==> config.mk <==
export PLATFORM = asap7
export DESIGN_NAME = switch_allocator
export DESIGN_NICKNAME = d
export VERILOG_FILES = /design/src/rtl/switch_allocator_pkg.sv /design/src/rtl/switch_allocator_rr_arbiter5.sv /design/src/rtl/switch_allocator.sv
export SDC_FILE = /design/constraint.sdc
export NUM_CORES = 1
export LEC_CHECK = 0
export BUFFER_PORTS_ARGS = -buffer_cell BUFx2_ASAP7_75t_R
export CAP_MARGIN = 20
export CORE_MARGIN = 1
export CORE_UTILIZATION = 35
export CORNER = BC
export DETAILED_ROUTE_END_ITERATION = 8
export PLACE_DENSITY_LB_ADDON = 0.3
export SLEW_MARGIN = 40
export SYNTH_ARGS = -nofsm -noshare
export SYNTH_HDL_FRONTEND = slang
export SYNTH_HIERARCHICAL = 1
export SYNTH_MINIMUM_KEEP_SIZE = 0
export SYNTH_SLANG_ARGS = --single-unit
==> constraint.sdc <==
# times in ps, capacitances in fF
create_clock -name clk -period 460 [get_ports clk]
set_input_delay 0 -clock clk [delete_from_list [all_inputs] [get_ports clk]]
set_output_delay 0 -clock clk [all_outputs]
set_load 5 [all_outputs]
==> src/rtl/switch_allocator_pkg.sv <==
// ---------------------------------------------------------------------------
// switch_allocator_pkg : port indices, select types and index helpers shared
//                        by the 5-port switch allocator.
// Revision: 1.0
// ---------------------------------------------------------------------------
`default_nettype none

package switch_allocator_pkg;

  localparam int NUM_PORTS = 5;
  localparam int SEL_W     = NUM_PORTS;

  typedef logic [SEL_W-1:0] sel_t;
  typedef logic [2:0]       port_idx_t;

  localparam port_idx_t PORT_LOCAL = 3'd0;
  localparam port_idx_t PORT_N     = 3'd1;
  localparam port_idx_t PORT_E     = 3'd2;
  localparam port_idx_t PORT_S     = 3'd3;
  localparam port_idx_t PORT_W     = 3'd4;

  typedef enum logic [0:0] {
    ST_IDLE   = 1'b0,
    ST_LOCKED = 1'b1
  } alloc_state_e;

  function automatic port_idx_t port_id(input int o);
    case (o)
      0:       return PORT_LOCAL;
      1:       return PORT_N;
      2:       return PORT_E;
      3:       return PORT_S;
      default: return PORT_W;
    endcase
  endfunction

  // Indices 5..7 are not ports and map to an empty select.
  function automatic sel_t port_to_onehot(input port_idx_t idx);
    return (idx <= PORT_W) ? (sel_t'(1) << idx) : '0;
  endfunction

  function automatic port_idx_t onehot_to_port(input sel_t oh);
    port_idx_t result;
    result = PORT_LOCAL;
    for (int i = 0; i < SEL_W; i++) begin
      if (oh[i]) result = port_idx_t'(i);
    end
    return result;
  endfunction

  function automatic port_idx_t next_port(input port_idx_t idx);
    return (idx >= PORT_W) ? PORT_LOCAL : idx + 3'd1;
  endfunction

endpackage

`default_nettype wire

==> src/rtl/switch_allocator_rr_arbiter5.sv <==
// ---------------------------------------------------------------------------
// rr_arbiter5 : combinational 5-way round-robin pick, searching upward
//               (mod 5) from ptr and returning a one-hot winner.
// Revision: 1.0
// ---------------------------------------------------------------------------
`default_nettype none

module rr_arbiter5
  import switch_allocator_pkg::*;
(
  input  sel_t      req,
  input  port_idx_t ptr,
  output sel_t      winner
);

  logic [3:0] idx;
  logic       found;

  always_comb begin
    winner = '0;
    found  = 1'b0;
    idx    = '0;
    for (int k = 0; k < NUM_PORTS; k++) begin
      idx = {1'b0, ptr} + 4'(k);
      if (idx >= 4'(NUM_PORTS)) idx = idx - 4'(NUM_PORTS);
      if (!found && req[idx[2:0]]) begin
        winner = port_to_onehot(idx[2:0]);
        found  = 1'b1;
      end
    end
  end

endmodule

`default_nettype wire

==> src/rtl/switch_allocator.sv <==
// ---------------------------------------------------------------------------
// switch_allocator : per-output round-robin wormhole allocator for the 5-port
//                    router; optional stall timeout via SWITCH_ALLOC_TIMEOUT_EN.
// Revision: 1.0
// ---------------------------------------------------------------------------
`default_nettype none

module switch_allocator
  import switch_allocator_pkg::*;
#(
  parameter int P_NUM_PORTS = 5,
  parameter int P_TIMEOUT   = 255,
  parameter int P_TO_WIDTH  = 8
) (
  input  logic       clk,
  input  logic       rst,
  input  logic [4:0] req,
  input  logic [2:0] dst_0,
  input  logic [2:0] dst_1,
  input  logic [2:0] dst_2,
  input  logic [2:0] dst_3,
  input  logic [2:0] dst_4,
  input  logic [4:0] tail,
  input  logic [4:0] out_ready,
  output logic [4:0] sel_0,
  output logic [4:0] sel_1,
  output logic [4:0] sel_2,
  output logic [4:0] sel_3,
  output logic [4:0] sel_4,
  output logic [4:0] lock,
  output logic [4:0] grant,
  output logic [4:0] timeout_err
);

  if (P_NUM_PORTS != NUM_PORTS) begin : g_bad_ports
    $error("switch_allocator supports exactly 5 ports");
  end
  if (P_TIMEOUT < 1 || P_TIMEOUT >= (1 << P_TO_WIDTH)) begin : g_bad_timeout
    $error("P_TIMEOUT must lie in 1 .. 2**P_TO_WIDTH-1");
  end

  port_idx_t            dst   [NUM_PORTS];
  sel_t                 sel_r [NUM_PORTS];
  sel_t                 owned;
  logic [NUM_PORTS-1:0] xfer;

  assign dst[0] = dst_0;
  assign dst[1] = dst_1;
  assign dst[2] = dst_2;
  assign dst[3] = dst_3;
  assign dst[4] = dst_4;

  assign sel_0 = sel_r[0];
  assign sel_1 = sel_r[1];
  assign sel_2 = sel_r[2];
  assign sel_3 = sel_r[3];
  assign sel_4 = sel_r[4];

  // An input holding any output is barred from requesting elsewhere.
  always_comb begin
    owned = '0;
    for (int o = 0; o < NUM_PORTS; o++) owned = owned | sel_r[o];
  end

  always_comb begin
    grant = '0;
    for (int o = 0; o < NUM_PORTS; o++) grant = grant | (sel_r[o] & {NUM_PORTS{xfer[o]}});
  end

  for (genvar o = 0; o < NUM_PORTS; o++) begin : g_out
    sel_t         dmatch;
    sel_t         cand;
    sel_t         win;
    sel_t         sel_q;
    port_idx_t    ptr_q;
    port_idx_t    arb_ptr;
    port_idx_t    owner_next;
    alloc_state_e state_q;
    logic         lock_q;
    logic         tail_xfer;

    for (genvar i = 0; i < NUM_PORTS; i++) begin : g_in
      assign dmatch[i] = (dst[i] == port_id(o));
    end

    assign cand       = req & dmatch & ~owned;
    assign xfer[o]    = (state_q == ST_LOCKED) && out_ready[o] && (|(sel_q & req & dmatch));
    assign tail_xfer  = xfer[o] && (|(sel_q & tail));
    assign owner_next = next_port(onehot_to_port(sel_q));
    // A tail transfer re-arbitrates in the same cycle from the advanced pointer.
    assign arb_ptr    = tail_xfer ? owner_next : ptr_q;

    rr_arbiter5 u_arb (
      .req    (cand),
      .ptr    (arb_ptr),
      .winner (win)
    );

    assign sel_r[o] = sel_q;
    assign lock[o]  = lock_q;

`ifdef SWITCH_ALLOC_TIMEOUT_EN
    localparam logic [P_TO_WIDTH-1:0] STALL_LAST = P_TO_WIDTH'(P_TIMEOUT - 1);
    logic [P_TO_WIDTH-1:0] stall_q;
    logic                  terr_q;
    assign timeout_err[o] = terr_q;
`else
    assign timeout_err[o] = 1'b0;
`endif

    always_ff @(posedge clk) begin
      if (rst) begin
        state_q <= ST_IDLE;
        sel_q   <= '0;
        lock_q  <= 1'b0;
        ptr_q   <= PORT_LOCAL;
`ifdef SWITCH_ALLOC_TIMEOUT_EN
        stall_q <= '0;
        terr_q  <= 1'b0;
`endif
      end else begin
`ifdef SWITCH_ALLOC_TIMEOUT_EN
        terr_q <= 1'b0;
`endif
        case (state_q)
          ST_IDLE: begin
`ifdef SWITCH_ALLOC_TIMEOUT_EN
            stall_q <= '0;
`endif
            if (|win) begin
              state_q <= ST_LOCKED;
              sel_q   <= win;
              lock_q  <= 1'b1;
            end
          end
          ST_LOCKED: begin
            if (xfer[o]) begin
`ifdef SWITCH_ALLOC_TIMEOUT_EN
              stall_q <= '0;
`endif
              if (tail_xfer) begin
                ptr_q  <= owner_next;
                sel_q  <= win;
                lock_q <= |win;
                if (!(|win)) state_q <= ST_IDLE;
              end
            end
`ifdef SWITCH_ALLOC_TIMEOUT_EN
            else if (stall_q == STALL_LAST) begin
              state_q <= ST_IDLE;
              sel_q   <= '0;
              lock_q  <= 1'b0;
              ptr_q   <= owner_next;
              stall_q <= '0;
              terr_q  <= 1'b1;
            end else begin
              stall_q <= stall_q + P_TO_WIDTH'(1);
            end
`endif
          end
        endcase
      end
    end
  end

endmodule

`default_nettype wire

Word level (Yosys, flattened, before mapping):

Index checks and enable logic that the tools add are counted.

* flip-flop bits (word level): 50
* word-level logic and storage cells: 574

* $add $sub $neg: 50
* order comparisons: 80
* eq/ne operators: 35
* shift-type cells: 25
* mux-type cells: 235
* bitwise operators: 44
* reduce and logical (&&, ||, !) cells: 85

Operator list (number)
* $mux W5: 65
* $and A5 B5 Y5: 30
* $mux W3: 49
* $shl A1 B3 Y5 const A: 25
* $lt A3 B4 Y1 const B: 25
* $ge A4 B3 Y1 const B: 20
* $mux W1: 80
* $bmux W1 S3: 25
* $le A3 B3 Y1 const B: 25
* $reduce_or A5 Y1: 15
* $sub A3 B3 Y3 const B: 25
* $pmux W5 S2: 5
* $add A3 B2 Y4 const B: 10
* $or A5 B5 Y5: 8
* $logic_and A1 B1 Y1: 35
* $eq A3 B2 Y1 const B: 10
* $ge A3 B3 Y1 const B: 10
* $add A3 B1 Y4 const B: 5
* $add A3 B3 Y4 const B: 5
* $logic_not A1 Y1: 20
* $ne A2 B2 Y1 const B: 10
* $pmux W1 S2: 10
* $add A3 B1 Y3 const B: 5
* $eq A3 B1 Y1 const B: 5
* 8 further kinds: 32

Depth between registers and ports, before layout:

Gate-level depths: netlist (run 1).

* word-level depth: 29
* depth in mapped cells: 23

Cells and area by module:

Netlist (run 1), hierarchy kept.

By module, submodules not included
* rr_arbiter5: instances 5, cells an instance 99, area an instance 10.877 µm²
* switch_allocator: instances 1, cells an instance 426, area an instance 49.703 µm²

Worst setup path before layout (run 1):

No wires, ideal clock.

* path kind: register -> register
* start: reg g_out[1].sel_q[3], in the netlist sel_1[3]
* end: reg g_out[1].sel_q[0], in the netlist sel_1[0]
* arrival: 474.5 ps
* slack: -24.6 ps
* stages on the path, launching flop included: 22
* buffers on the path: 2
* cells stage by stage: DFFHQNx1 > INVx1 > AOI22x1 > AO21x1 > AO21x1 > BUFx3 > NAND2x1 > OA21x2 > INVx4 > BUFx6f > OR4x1 > OA211x2 > AO22x2 > AND3x2 > AO33x2 > AO221x2 > OR5x1 > NAND2x1 > AND3x1 > AO211x2 > NAND2x1 > OA211x2

* longest elaborated chain between the ends: 26

Ends and longest elaborated chain
* from (decl): RTL line switch_allocator.sv:74 `sel_t sel_q;`
* from (signal assigned): RTL line switch_allocator.sv:132 `sel_q <= win;`
* from (signal assigned): RTL line switch_allocator.sv:143 `sel_q <= win;`
* parallel branches: the longest is 5 deep, another holds $add A3 B1 Y3
* $mux W3 *
* named net g_out[1].arb_ptr[2]: RTL line switch_allocator.sv:76 `port_idx_t arb_ptr;`
* parallel branches: the longest is 16 deep, another holds $add A3 B1 Y4
* $mux W5 *: RTL line switch_allocator_rr_arbiter5.sv:26 `if (!found && req[idx[2:0]]) begin`
* named net g_out[1].win[0]: RTL line switch_allocator.sv:73 `sel_t win;`
* $reduce_or A5 Y1 / $mux W5 (equally long branches): RTL line switch_allocator.sv:130, switch_allocator.sv:141
* $ne A2 B2 Y1 (no source line) / $mux W5 (equally long branches)
* $reduce_and A3 Y1 (no source line) / $pmux W5 S2 (equally long branches)

Mark *: on every way through the listed nets, which the timed path passes. The select of a mux whose other input is x is not followed.
A chain may end at the register's enable or synchronous reset.

Final worst setup path (run 1):

* start: reg g_out[1].sel_q[0], in the netlist sel_1[0]
* end: reg g_out[1].sel_q[1], in the netlist sel_1[1]

* longest elaborated chain between the ends: 26

Ends and longest elaborated chain
* $and A5 B5 Y5 (2 in a row): RTL line switch_allocator.sv:87 `assign xfer[o] = (state_q == ST_LOCKED) && out_ready[o] && (|(sel_q & req & dmatch));`
* $reduce_or A5 Y1: RTL line switch_allocator.sv:87
* $logic_and A1 B1 Y1: RTL line switch_allocator.sv:87
* $logic_and A1 B1 Y1 *: RTL line switch_allocator.sv:88 `assign tail_xfer = xfer[o] && (|(sel_q & tail));`
* $mux W3 *
* named net g_out[1].arb_ptr[2]: RTL line switch_allocator.sv:76
* parallel branches: the longest is 16 deep, another holds $add A3 B1 Y4
* $mux W5 *: RTL line switch_allocator_rr_arbiter5.sv:26
* named net g_out[1].win[0]: RTL line switch_allocator.sv:73
* $reduce_or A5 Y1 *: RTL line switch_allocator.sv:130 `if (|win) begin`
* $ne A2 B2 Y1 (no source line) *
* $reduce_and A3 Y1 (no source line) *

Marked as above.

==> results of run 1 <==
## cells in the final DEF, fill, tap and decap left out, types with 7 or more instances in the layout
master    netlist  routed
AO222x2         7       7
OA211x2        84      84
OR5x1          19      19
AND3x1         49      47
NOR2x1         16      16
AND4x1         23      23
DFFHQNx1       50      48
AO211x2         9      10
OAI22x1         6       7
AND3x2          5       7
AO221x1        26      25
INVx3          11      11
AO21x1         97      94
BUFx6f         17       7
BUFx3           8     131
OA21x2         15      15
AO32x1         33      31
INVx1          67      64
AOI21x1         8       8
AO22x1         16      16
NAND2x1        37      33
INVx2           8      11
NAND2x2         6      10
OR4x1          17      17
AND5x1         12      12
OR3x1          19      19
AND2x2        130     129
OAI21x1        13      16
BUFx2          33      76
## power by group through the flow
stage / sequential, W / combinational [W] / clock, W
4_1_cts: 0.000235 / 0.000426 / 0.000100
3_5_place_dp: 0.000241 / 0.000420 / 0
3_3_place_gp: 0.000242 / 0.000421 / 0
2_1_floorplan: 0.000239 / 0.000316 / 0
6_report: 0.000237 / 0.000437 / 0.000100
5_1_grt: 0.000238 / 0.000452 / 0.000105
## worst min path at each step
stage / from / to / slack (ps) / cells past startpoint
global placement: rst / g_out[2].state_q / 22 / 2
CTS: tail[4] / g_out[0].state_q / 3 / 5
finish: out_ready[3] / g_out[3].lock_q / 4 / 6
floorplan: rst / g_out[0].state_q / 14 / 2
global route: tail[4] / g_out[0].state_q / 4 / 5
detailed placement: rst / g_out[3].state_q / 23 / 2
## state kept, by name (all words and copies together) (netlist names)
signal         flops
g_out.lock_q       5
g_out.ptr_q       15
g_out.state_q      5
sel_0              5
sel_1              5
sel_2              5
sel_3              5
sel_4              5
## Yosys cell counts, drive strengths merged, types with 6 or more instances
library cell    n
BUF            65
AND5           17
AND3           54
AO221          31
AO222           7
AO32           33
AOI21           8
OR4            17
OR3            19
OR5            19
AOI22           6
OR2             6
OAI21          13
INV            92
AND4           28
NOR2           16
AO21           97
OA21           15
OA211          84
NAND2          43
AO22           21
DFFHQN         50
OAI22           6
AOI221          6
AO211           9
AND2          130
## metal layers
layer  track usage, %  up-vias  part of all wire (%)
M3              19.30      851                    48
M5              1.496        0                   2.2
M4              2.146       75                    11
M6                  0        0                     0
M7                  0        -                     0
M1                  -     3896                     -
M2              24.39     5662                    38
## cell type report
type,count,area (um^2)
multi-input cells,719,79.58
clock buffers,5,0.5103
well taps,126,3.674
clock inverters,3,0.5686
flip-flops and latches,50,14.61
repair buffers,216,18.25
tie cells,5,0.2187
inverters,92,4.768
fillers,1509,169.9
## cells by family after synthesis
kind of cell | after synthesis | synth area share [%]
DFF | 50 | 14.01
AOI/OAI and AO/OA | 359 | 42.13
other | 1 | 0.04202
xor gates and xnor gates | 5 | 0.8405
buffers and inverters | 157 | 10.69
and+or+nand+nor | 349 | 32.29
## worst max-delay path: stages (launching register included)
cell and delay, ps:
DFFHQNx1 47, OR4x1 31, AND2x2 19, AO21x2 25
NAND2x1 14, OA21x2 26, AND2x2 17, AO21x1 15
AO221x2 30, OAI22x1 19, AND5x2 30, AO22x1 19
AO221x2 24, OR5x1 36, NAND2x1 16, AND3x1 25
AO211x2 32, NAND2x1 8, OA211x2 26
## timing repair
action                                  in CTS  in global routing
pin swaps                                    1                 31
resized for setup                            3                 16
setup buffers                                1                 15
hold endpoints to repair                    11                  0
endpoints found under the setup margin       5                 25
gates cloned                                 2                  4
hold buffers                                10                  0
## through the flow
step | hold slack, ps | utilization, % | total power (W)
global route | 4.201 | 41.83 | 0.0007955
finish | 4.114 | 41.83 | 0.0007735
floorplan | 13.53 | - | 0.0005546
detailed placement | 23.09 | 40.25 | 0.0006619
global placement | 22.14 | 40.25 | 0.0006622
CTS | 2.569 | 41.05 | 0.0007609
==> flow_summary.ini, run 1 <==
[status]
status = complete, but fails checks
violations = setup timing

[final_layout]
drive_gt1_share_pct = 52.11
instances_no_fill = 1216
areaGrowthSynthToFinish_pct = 17.38
antennaDiodeCount = 0
final_area_um2 = 122.2
nNetsFinal = 1121

[route]
drt-m2-wl_mm = 1.190
drtAntennaViolNets = 0
drc = 0
m4WireLength_um = 354
wl_m3_mm = 1.495
dr.pass1.iters = 6
dr.first_iter.drc_count = 483
routed-via-count = 10480
routedWlPerCell_um = 2.558
via_per_inst = 8.622
wl_mm = 3.110

[floorplan]
dieHeight_um = 19.25
pin_count = 72
row_count = 63
dieArea_um2 = 370.4
core_area_um2 = 292.1
start_util_pct = 35.63
die_w_um = 19.25

[power]
max-vdd-ir-drop_uv = 1899
switching_share_pct = 42.38
seq_power_share_pct = 30.6
cellPowerDensity_nw_per_um2 = 6331
p_int_w = 0.0004456
p_leak_nw = 97.80
p_sw_w = 0.0003278
pwr-share-clk_pct = 12.9
combPwrFrac_pct = 56.5

[global_routing]
grt_usage_pct = 9.779
grt_pass1_vias = 8840
grt_pass1_wl_mm = 4.669
grt_max_degree = 54
overflow = 0

[clocking]
clk_latency_ps = 48
h-tree-depth = 2
cts_made_buffers = 5
cts_sinks = 50
clockBufferDepth = 2
clk_pin_slew_ps = 24
tritoncts = built
root_buffer = BUFx4

[synth]
synth-seq-area-share_pct = 14.01
ys_types = 45
synthArstFlopShare_pct = 0
synth_area_leader_cell = DFFHQNx1
ys.flop_type = DFFHQNx1
synthCells = 921
netlist_top_cells_area = DFFHQNx1, AND2x2, OA211x2
yosysWarnings = 37
ys_seq_elements = 50
synth_top_area_share_pct = 14.01
synth_area_um2 = 104.1
syn_area_per_cell_um2 = 0.1130

[setup_path]
rrSetupSlack_ps = -5
critPathKind = flop to flop
endpoint_kind = flop
arrival_ps = 511
path_max_fanout = 6
crit_start = sel_1[0]
reg2reg_depth = 18
worstPathRequired_ps = 506
crit_end = sel_1[1]
r2r_end = sel_1[1]
regToRegStartpoint = sel_1[0]
setup.worst_path.start_class = flop

[sta]
final_max_slew_viol_count = 0
worst_pin_slew_ps = 119.9
period_share_pct = 101.0
setup_viol = 5
finalSetupTns_ps = -20.36
relSlewSlack_pct = 62.54
setup_ws_ps = -4.525
post-route-min-period_ps = 464.5
rsz0062_at_grt = yes
hold_viol = 0
skew_ps = 3.644
fmax_ghz = 2.153

[placed_design]
place_ws_ps = -21.75
dp_hpwl_mm = 2.446
numPlacedInstances = 1176
dpl_cell_area_um2 = 117.6
portBuffers = 66
place_congestion = 0.6103

[job]
maxCapViolCount = 0

[min_path]
hold_class = primary input to flop
No activity file was read; power rests on OpenSTA's default activity.
==> run 2, diff against run 1 <==
SYNTH_HIERARCHICAL = default   (was 1)
SYNTH_MINIMUM_KEEP_SIZE = default   (was 0)
==> flow_summary.ini, run 2 <==
[placed_design]
dpl_cell_area_um2 = 144.3
dp_hpwl_mm = 3.294
portBuffers = 66
place_congestion = 0.6181

[clocking]
cts_sinks = 50
clk_pin_slew_ps = 24
cts_made_buffers = 5
h-tree-depth = 2
clk_latency_ps = 47
root_buffer = BUFx4
clockBufferDepth = 2
tritoncts = built

[synth]
synthArstFlopShare_pct = 0
netlist_top_cells_count = AND3x1, AND2x2, AO21x1, INVx1, OA21x2
ys_types = 48
synthCells = 1248
yosysMostFrequentCell = AND3x1
synth_top_area_share_pct = 10.74
netlist_top_cells_area = DFFHQNx1, AND3x1, AND2x2
syn_area_per_cell_um2 = 0.1088
yosysWarnings = 1
synth_area_leader_cell = DFFHQNx1
ys_seq_elements = 50
synth_area_um2 = 135.8
ys.flop_type = DFFHQNx1
synth-seq-area-share_pct = 10.74

[setup_path]
cp_slowest_cell = DFFHQNx1
cp_top_family = simple AND/OR/NAND/NOR gates
arrival_ps = 490
path_cells = OR5x1 > AND3x1 > AO21x1 > AO22x2 > OA211x2 > OR3x1 > OA31x2 > AND4x1 > AO222x2 > OR3x1 > OR5x1 > NAND2x1 > AO21x1
critPathBufInv = 0
setup.worst_path.start_class = flop
endpoint_kind = flop
path_max_fanout = 16
worstPathRequired_ps = 502
critPathKind = flop to flop
cp_slowest_stage_delay_ps = 57

[final_layout]
drive_gt1_share_pct = 37.06
largest_register_ffs = 15
areaGrowthSynthToFinish_pct = 7.289
layout_common_cells = AND3x1, AND2x2, AO21x1
final_area_um2 = 145.7
antennaDiodeCount = 0
fillers = 1973
nNetsFinal = 1345
largest-register = g_out.ptr_q
final_common_cell = AND3x1

[power]
power_w = 0.002656
combPwrFrac_pct = 85.0
p_int_w = 0.001321
p_leak_nw = 103.9
max-vdd-ir-drop_uv = 4765
pwr-share-clk_pct = 3.9
seq_power_share_pct = 11.1
switching_share_pct = 50.25
p_sw_w = 0.001335
cellPowerDensity_nw_per_um2 = 18230

[route]
dr.pass1.iters = 5
routedWlPerCell_um = 2.821
dr.first_iter.drc_count = 457
wl_mm = 4.113
drtAntennaViolNets = 0
via_per_inst = 9.072
drc = 0
routed-via-count = 13230

[global_routing]
grt_usage_pct = 9.911
grt_max_degree = 28
overflow = 0
grt_pass1_vias = 11040
grt_pass1_wl_mm = 6.073

[sta]
period_share_pct = 97.57
fmax_ghz = 2.228
skew_ps = 3.124
finalSetupTns_ps = 0
rsz0062_at_grt = no
relSlewSlack_pct = 62.79
worst_pin_slew_ps = 119.1
hold_viol = 0
setup_viol = 0
post-route-min-period_ps = 448.8
final_max_slew_viol_count = 0

[floorplan]
row_count = 72
dieHeight_um = 21.70
die_w_um = 21.70
dieArea_um2 = 470.8
start_util_pct = 35.54
core_area_um2 = 382.1
pin_count = 72

[min_path]
hold_class = primary input to flop

[job]
maxCapViolCount = 0

[status]
status = finished, final reports clean
==> run 2: changes by cell type after synthesis, sizes merged, moves of 16 or more <==
cell   delta
AND2     -18
OA21     +61
OA211    -41
AND3     +72
NAND2    +29
OR3      +41
AOI21    +18
OR2      +20
NOR2     +26
BUF      +16
==> run 2: metal layers <==
metal	up-vias	global-route usage, %	wire length [um]
M3	1017	19.53	1946
M1	4929	-	-
M4	95	2.444	486
M6	0	0	0
M5	2	1.642	91
M7	-	0	0
M2	7184	24.35	1588
==> run 2: final cells by class <==
| cell class | instances | area, um^2 | area share [%] |
|---|---|---|---|
| clock buffers | 7 | 0.7436 | 0.5103 |
| clock inverters | 1 | 0.1021 | 0.07004 |
| inverters | 97 | 4.389 | 3.012 |
| multi-input cells | 1019 | 110.3 | 75.70 |
| flip-flops and latches | 50 | 14.58 | 10.01 |
| well taps | 144 | 4.199 | 2.882 |
| tie cells | 5 | 0.2187 | 0.1501 |
| repair buffers | 135 | 11.17 | 7.665 |
==> run 2: logic make-up (layout without fill, tap and decap cells) <==
| group | count (synthesis) | count (layout) | synth area share (%) |
|---|---|---|---|
| DFF | 50 | 50 | 10.74 |
| other | 1 | 5 | 0.03221 |
| buffers and inverters | 178 | 240 | 8.009 |
| adders and majority gates | 2 | 2 | 0.1932 |
| AOI/OAI and AO/OA | 450 | 450 | 41.45 |
| xor gates and xnor gates | 5 | 5 | 0.5904 |
| and+or+nand+nor | 562 | 562 | 38.99 |
==> run 2: power groups by stage <==
stage	sequential, W	combinational [W]	clock (W)
after floorplan	0.000301	0.00194	0
after global placement	0.000302	0.00221	0
after global routing	0.000299	0.00233	0.000107
final	0.000296	0.00226	0.000102
after detailed placement	0.000302	0.00222	0
after CTS	0.000295	0.00222	0.000102
==> run 2: timing repair <==
action | in CTS | in global routing
hold buffers | 2 | 0
setup buffers | 0 | 4
resized for setup | 0 | 0
setup endpoints to repair | 0 | 2
hold endpoints to repair | 6 | 0
==> run 2: stage by stage <==
step | utilization, % | cells | setup slack, ps | hold WS, ps
3_3_place_gp | 37.77 | 1444 | 13.15 | 39.44
2_1_floorplan | - | 1252 | 13.91 | 27.84
6_report | 38.13 | 1458 | 11.19 | 0.8547
3_5_place_dp | 37.77 | 1444 | 11.14 | 38.98
5_1_grt | 38.13 | 1458 | 3.279 | 2.243
4_1_cts | 38.03 | 1454 | 14.13 | 0.5962
==> run 2: worst reg2reg max path, stage by stage, from the launching register on <==
cell      delay, ps
DFFHQNx1         57
OR5x1            37
AND3x1           29
AO21x1           32
AO22x2           37
OA211x2          37
OR3x1            23
OA31x2           24
AND4x1           23
AO222x2          34
OR3x1            23
OR5x1            44
NAND2x1          27
AO21x1           16
==> run 2: path summary, 6_finish.rpt <==
check                       start              end  slack [ps]  cells past startpoint
setup reg to reg         sel_2[0]         sel_2[1]          11                     13
setup / recovery         sel_2[0]         sel_2[1]          11                     13
hold reg to reg   g_out[1].lock_q  g_out[1].lock_q          54                      2
hold / removal                rst         sel_1[2]         0.9                      3
==> run 3, diff against run 2 <==
PLACE_DENSITY = 0.55   (was default)
PLACE_DENSITY_LB_ADDON = default   (was 0.3)
SKIP_CTS_REPAIR_TIMING = 1   (was default)
==> flow_summary.ini, run 3 (synthesis gave the netlist of run 2 again) <==
[placed_design]
dp_hpwl_mm = 3.296
place_congestion = 0.6068
portBuffers = 66
place_ws_ps = 8.934

[route]
wl_mm = 4.147
routedWlPerCell_um = 2.852
drc = 0
dr.pass1.iters = 4
via_per_inst = 9.281
drtAntennaViolNets = 0
dr.first_iter.drc_count = 432
routed-via-count = 13490

[setup_path]
setup.worst_path.start_class = flop
endpoint_kind = flop
arrival_ps = 489
cp_top_family = simple AND/OR/NAND/NOR gates
path_depth = 13
reg2reg_depth = 13
critPathKind = flop to flop
worstPathRequired_ps = 500
cp_slowest_cell = DFFHQNx1
path_cells = OR5x1 > AND3x1 > AO21x1 > AO22x2 > OA211x2 > OR3x1 > OA31x2 > AND4x1 > AO222x2 > OR3x1 > OR5x1 > NAND2x1 > AO21x1
path_max_fanout = 16
cp_slowest_stage_delay_ps = 56
critPathBufInv = 0

[global_routing]
grt_pass1_vias = 11290
grt_max_degree = 30
grt_usage_pct = 10.02
grt_pass1_wl_mm = 6.195
overflow = 0

[floorplan]
dieArea_um2 = 470.8
die_w_um = 21.70
row_count = 72
start_util_pct = 35.54
core_area_um2 = 382.1
dieHeight_um = 21.70
pin_count = 72

[sta]
fmax_ghz = 2.226
setup_viol = 0
hold_viol = 0
post-route-min-period_ps = 449.3
skew_ps = 4.637
finalSetupTns_ps = 0
relSlewSlack_pct = 70.28
period_share_pct = 97.67
setup_ws_ps = 10.71
rsz0062_at_grt = no
final_max_slew_viol_count = 0
worst_pin_slew_ps = 95.11

[final_layout]
final_common_cell = AND3x1
areaGrowthSynthToFinish_pct = 7.493
largest_register_ffs = 15
largest-register = g_out.ptr_q
antennaDiodeCount = 0
layout_common_cells = AND3x1, AND2x2, AO21x1
final_util_pct = 38.21
drive_gt1_share_pct = 36.87
nNetsFinal = 1342

[clocking]
clk_pin_slew_ps = 21
cts_made_buffers = 5
clk_latency_ps = 48
root_buffer = BUFx4
clockBufferDepth = 2
cts_sinks = 50
tritoncts = built
h-tree-depth = 2

[power]
max-vdd-ir-drop_uv = 4439
p_leak_nw = 104.6
cellPowerDensity_nw_per_um2 = 18380

[status]
status = finished, final reports clean

[min_path]
hold_class = primary input to flop
min_path_cells = 3

[job]
maxCapViolCount = 0
==> run 3: final timing paths <==
kind | start | endpoint | slack [ps]
worst min-delay path | rst | g_out[2].state_q | 0.2
worst min register to register | sel_0[3] | sel_0[3] | 53
worst max-delay path | sel_2[0] | sel_2[2] | 11
worst max register to register | sel_2[0] | sel_2[2] | 11
==> run 3: layout make-up <==
| class | count | area (um^2) |
|---|---|---|
| clock buffers | 7 | 1.385 |
| fillers | 1943 | 236.1 |
| inverters | 97 | 4.389 |
| multi-input cells | 1019 | 110.3 |
| flip-flops and latches | 50 | 14.58 |
| well taps | 144 | 4.199 |
| tie cells | 5 | 0.2187 |
| repair buffers | 132 | 10.91 |
==> run 3: tightest hold or removal path, cell delays in order <==
cell	delay (ps)
BUFx2	10
BUFx2	32
AOI21x1	11
==> run 3: where the power goes <==
group	internal (W)	switching (W)
clock	0.0000840	0.0000612
sequential	0.000254	0.0000429
combinational	0.00101	0.00123
total	0.00135	0.00133
==> run 3: metal layers <==
layer / track usage [%] / routed length (um) / vias to the layer above
M5: 1.278 / 73 / 0
M6: 0 / 0 / 0
M1: - / - / 4922
M4: 2.534 / 488 / 78
M2: 24.96 / 1612 / 7396
M3: 19.69 / 1973 / 1098
M7: 0 / 0 / -
==> run 3: per-stage QoR <==
| stage | instance area (um^2) | cells | hold WS (ps) | total power, W |
|---|---|---|---|---|
| floorplan | 136.0 | 1252 | 27.84 | 0.002237 |
| global placement | 144.2 | 1442 | 38.85 | 0.002507 |
| detailed placement | 144.2 | 1442 | 39.40 | 0.002502 |
| CTS | 145.6 | 1449 | -13.96 | 0.002648 |
| global route | 146.0 | 1454 | 2.533 | 0.002763 |
| finish | 146.0 | 1454 | 0.2062 | 0.002683 |
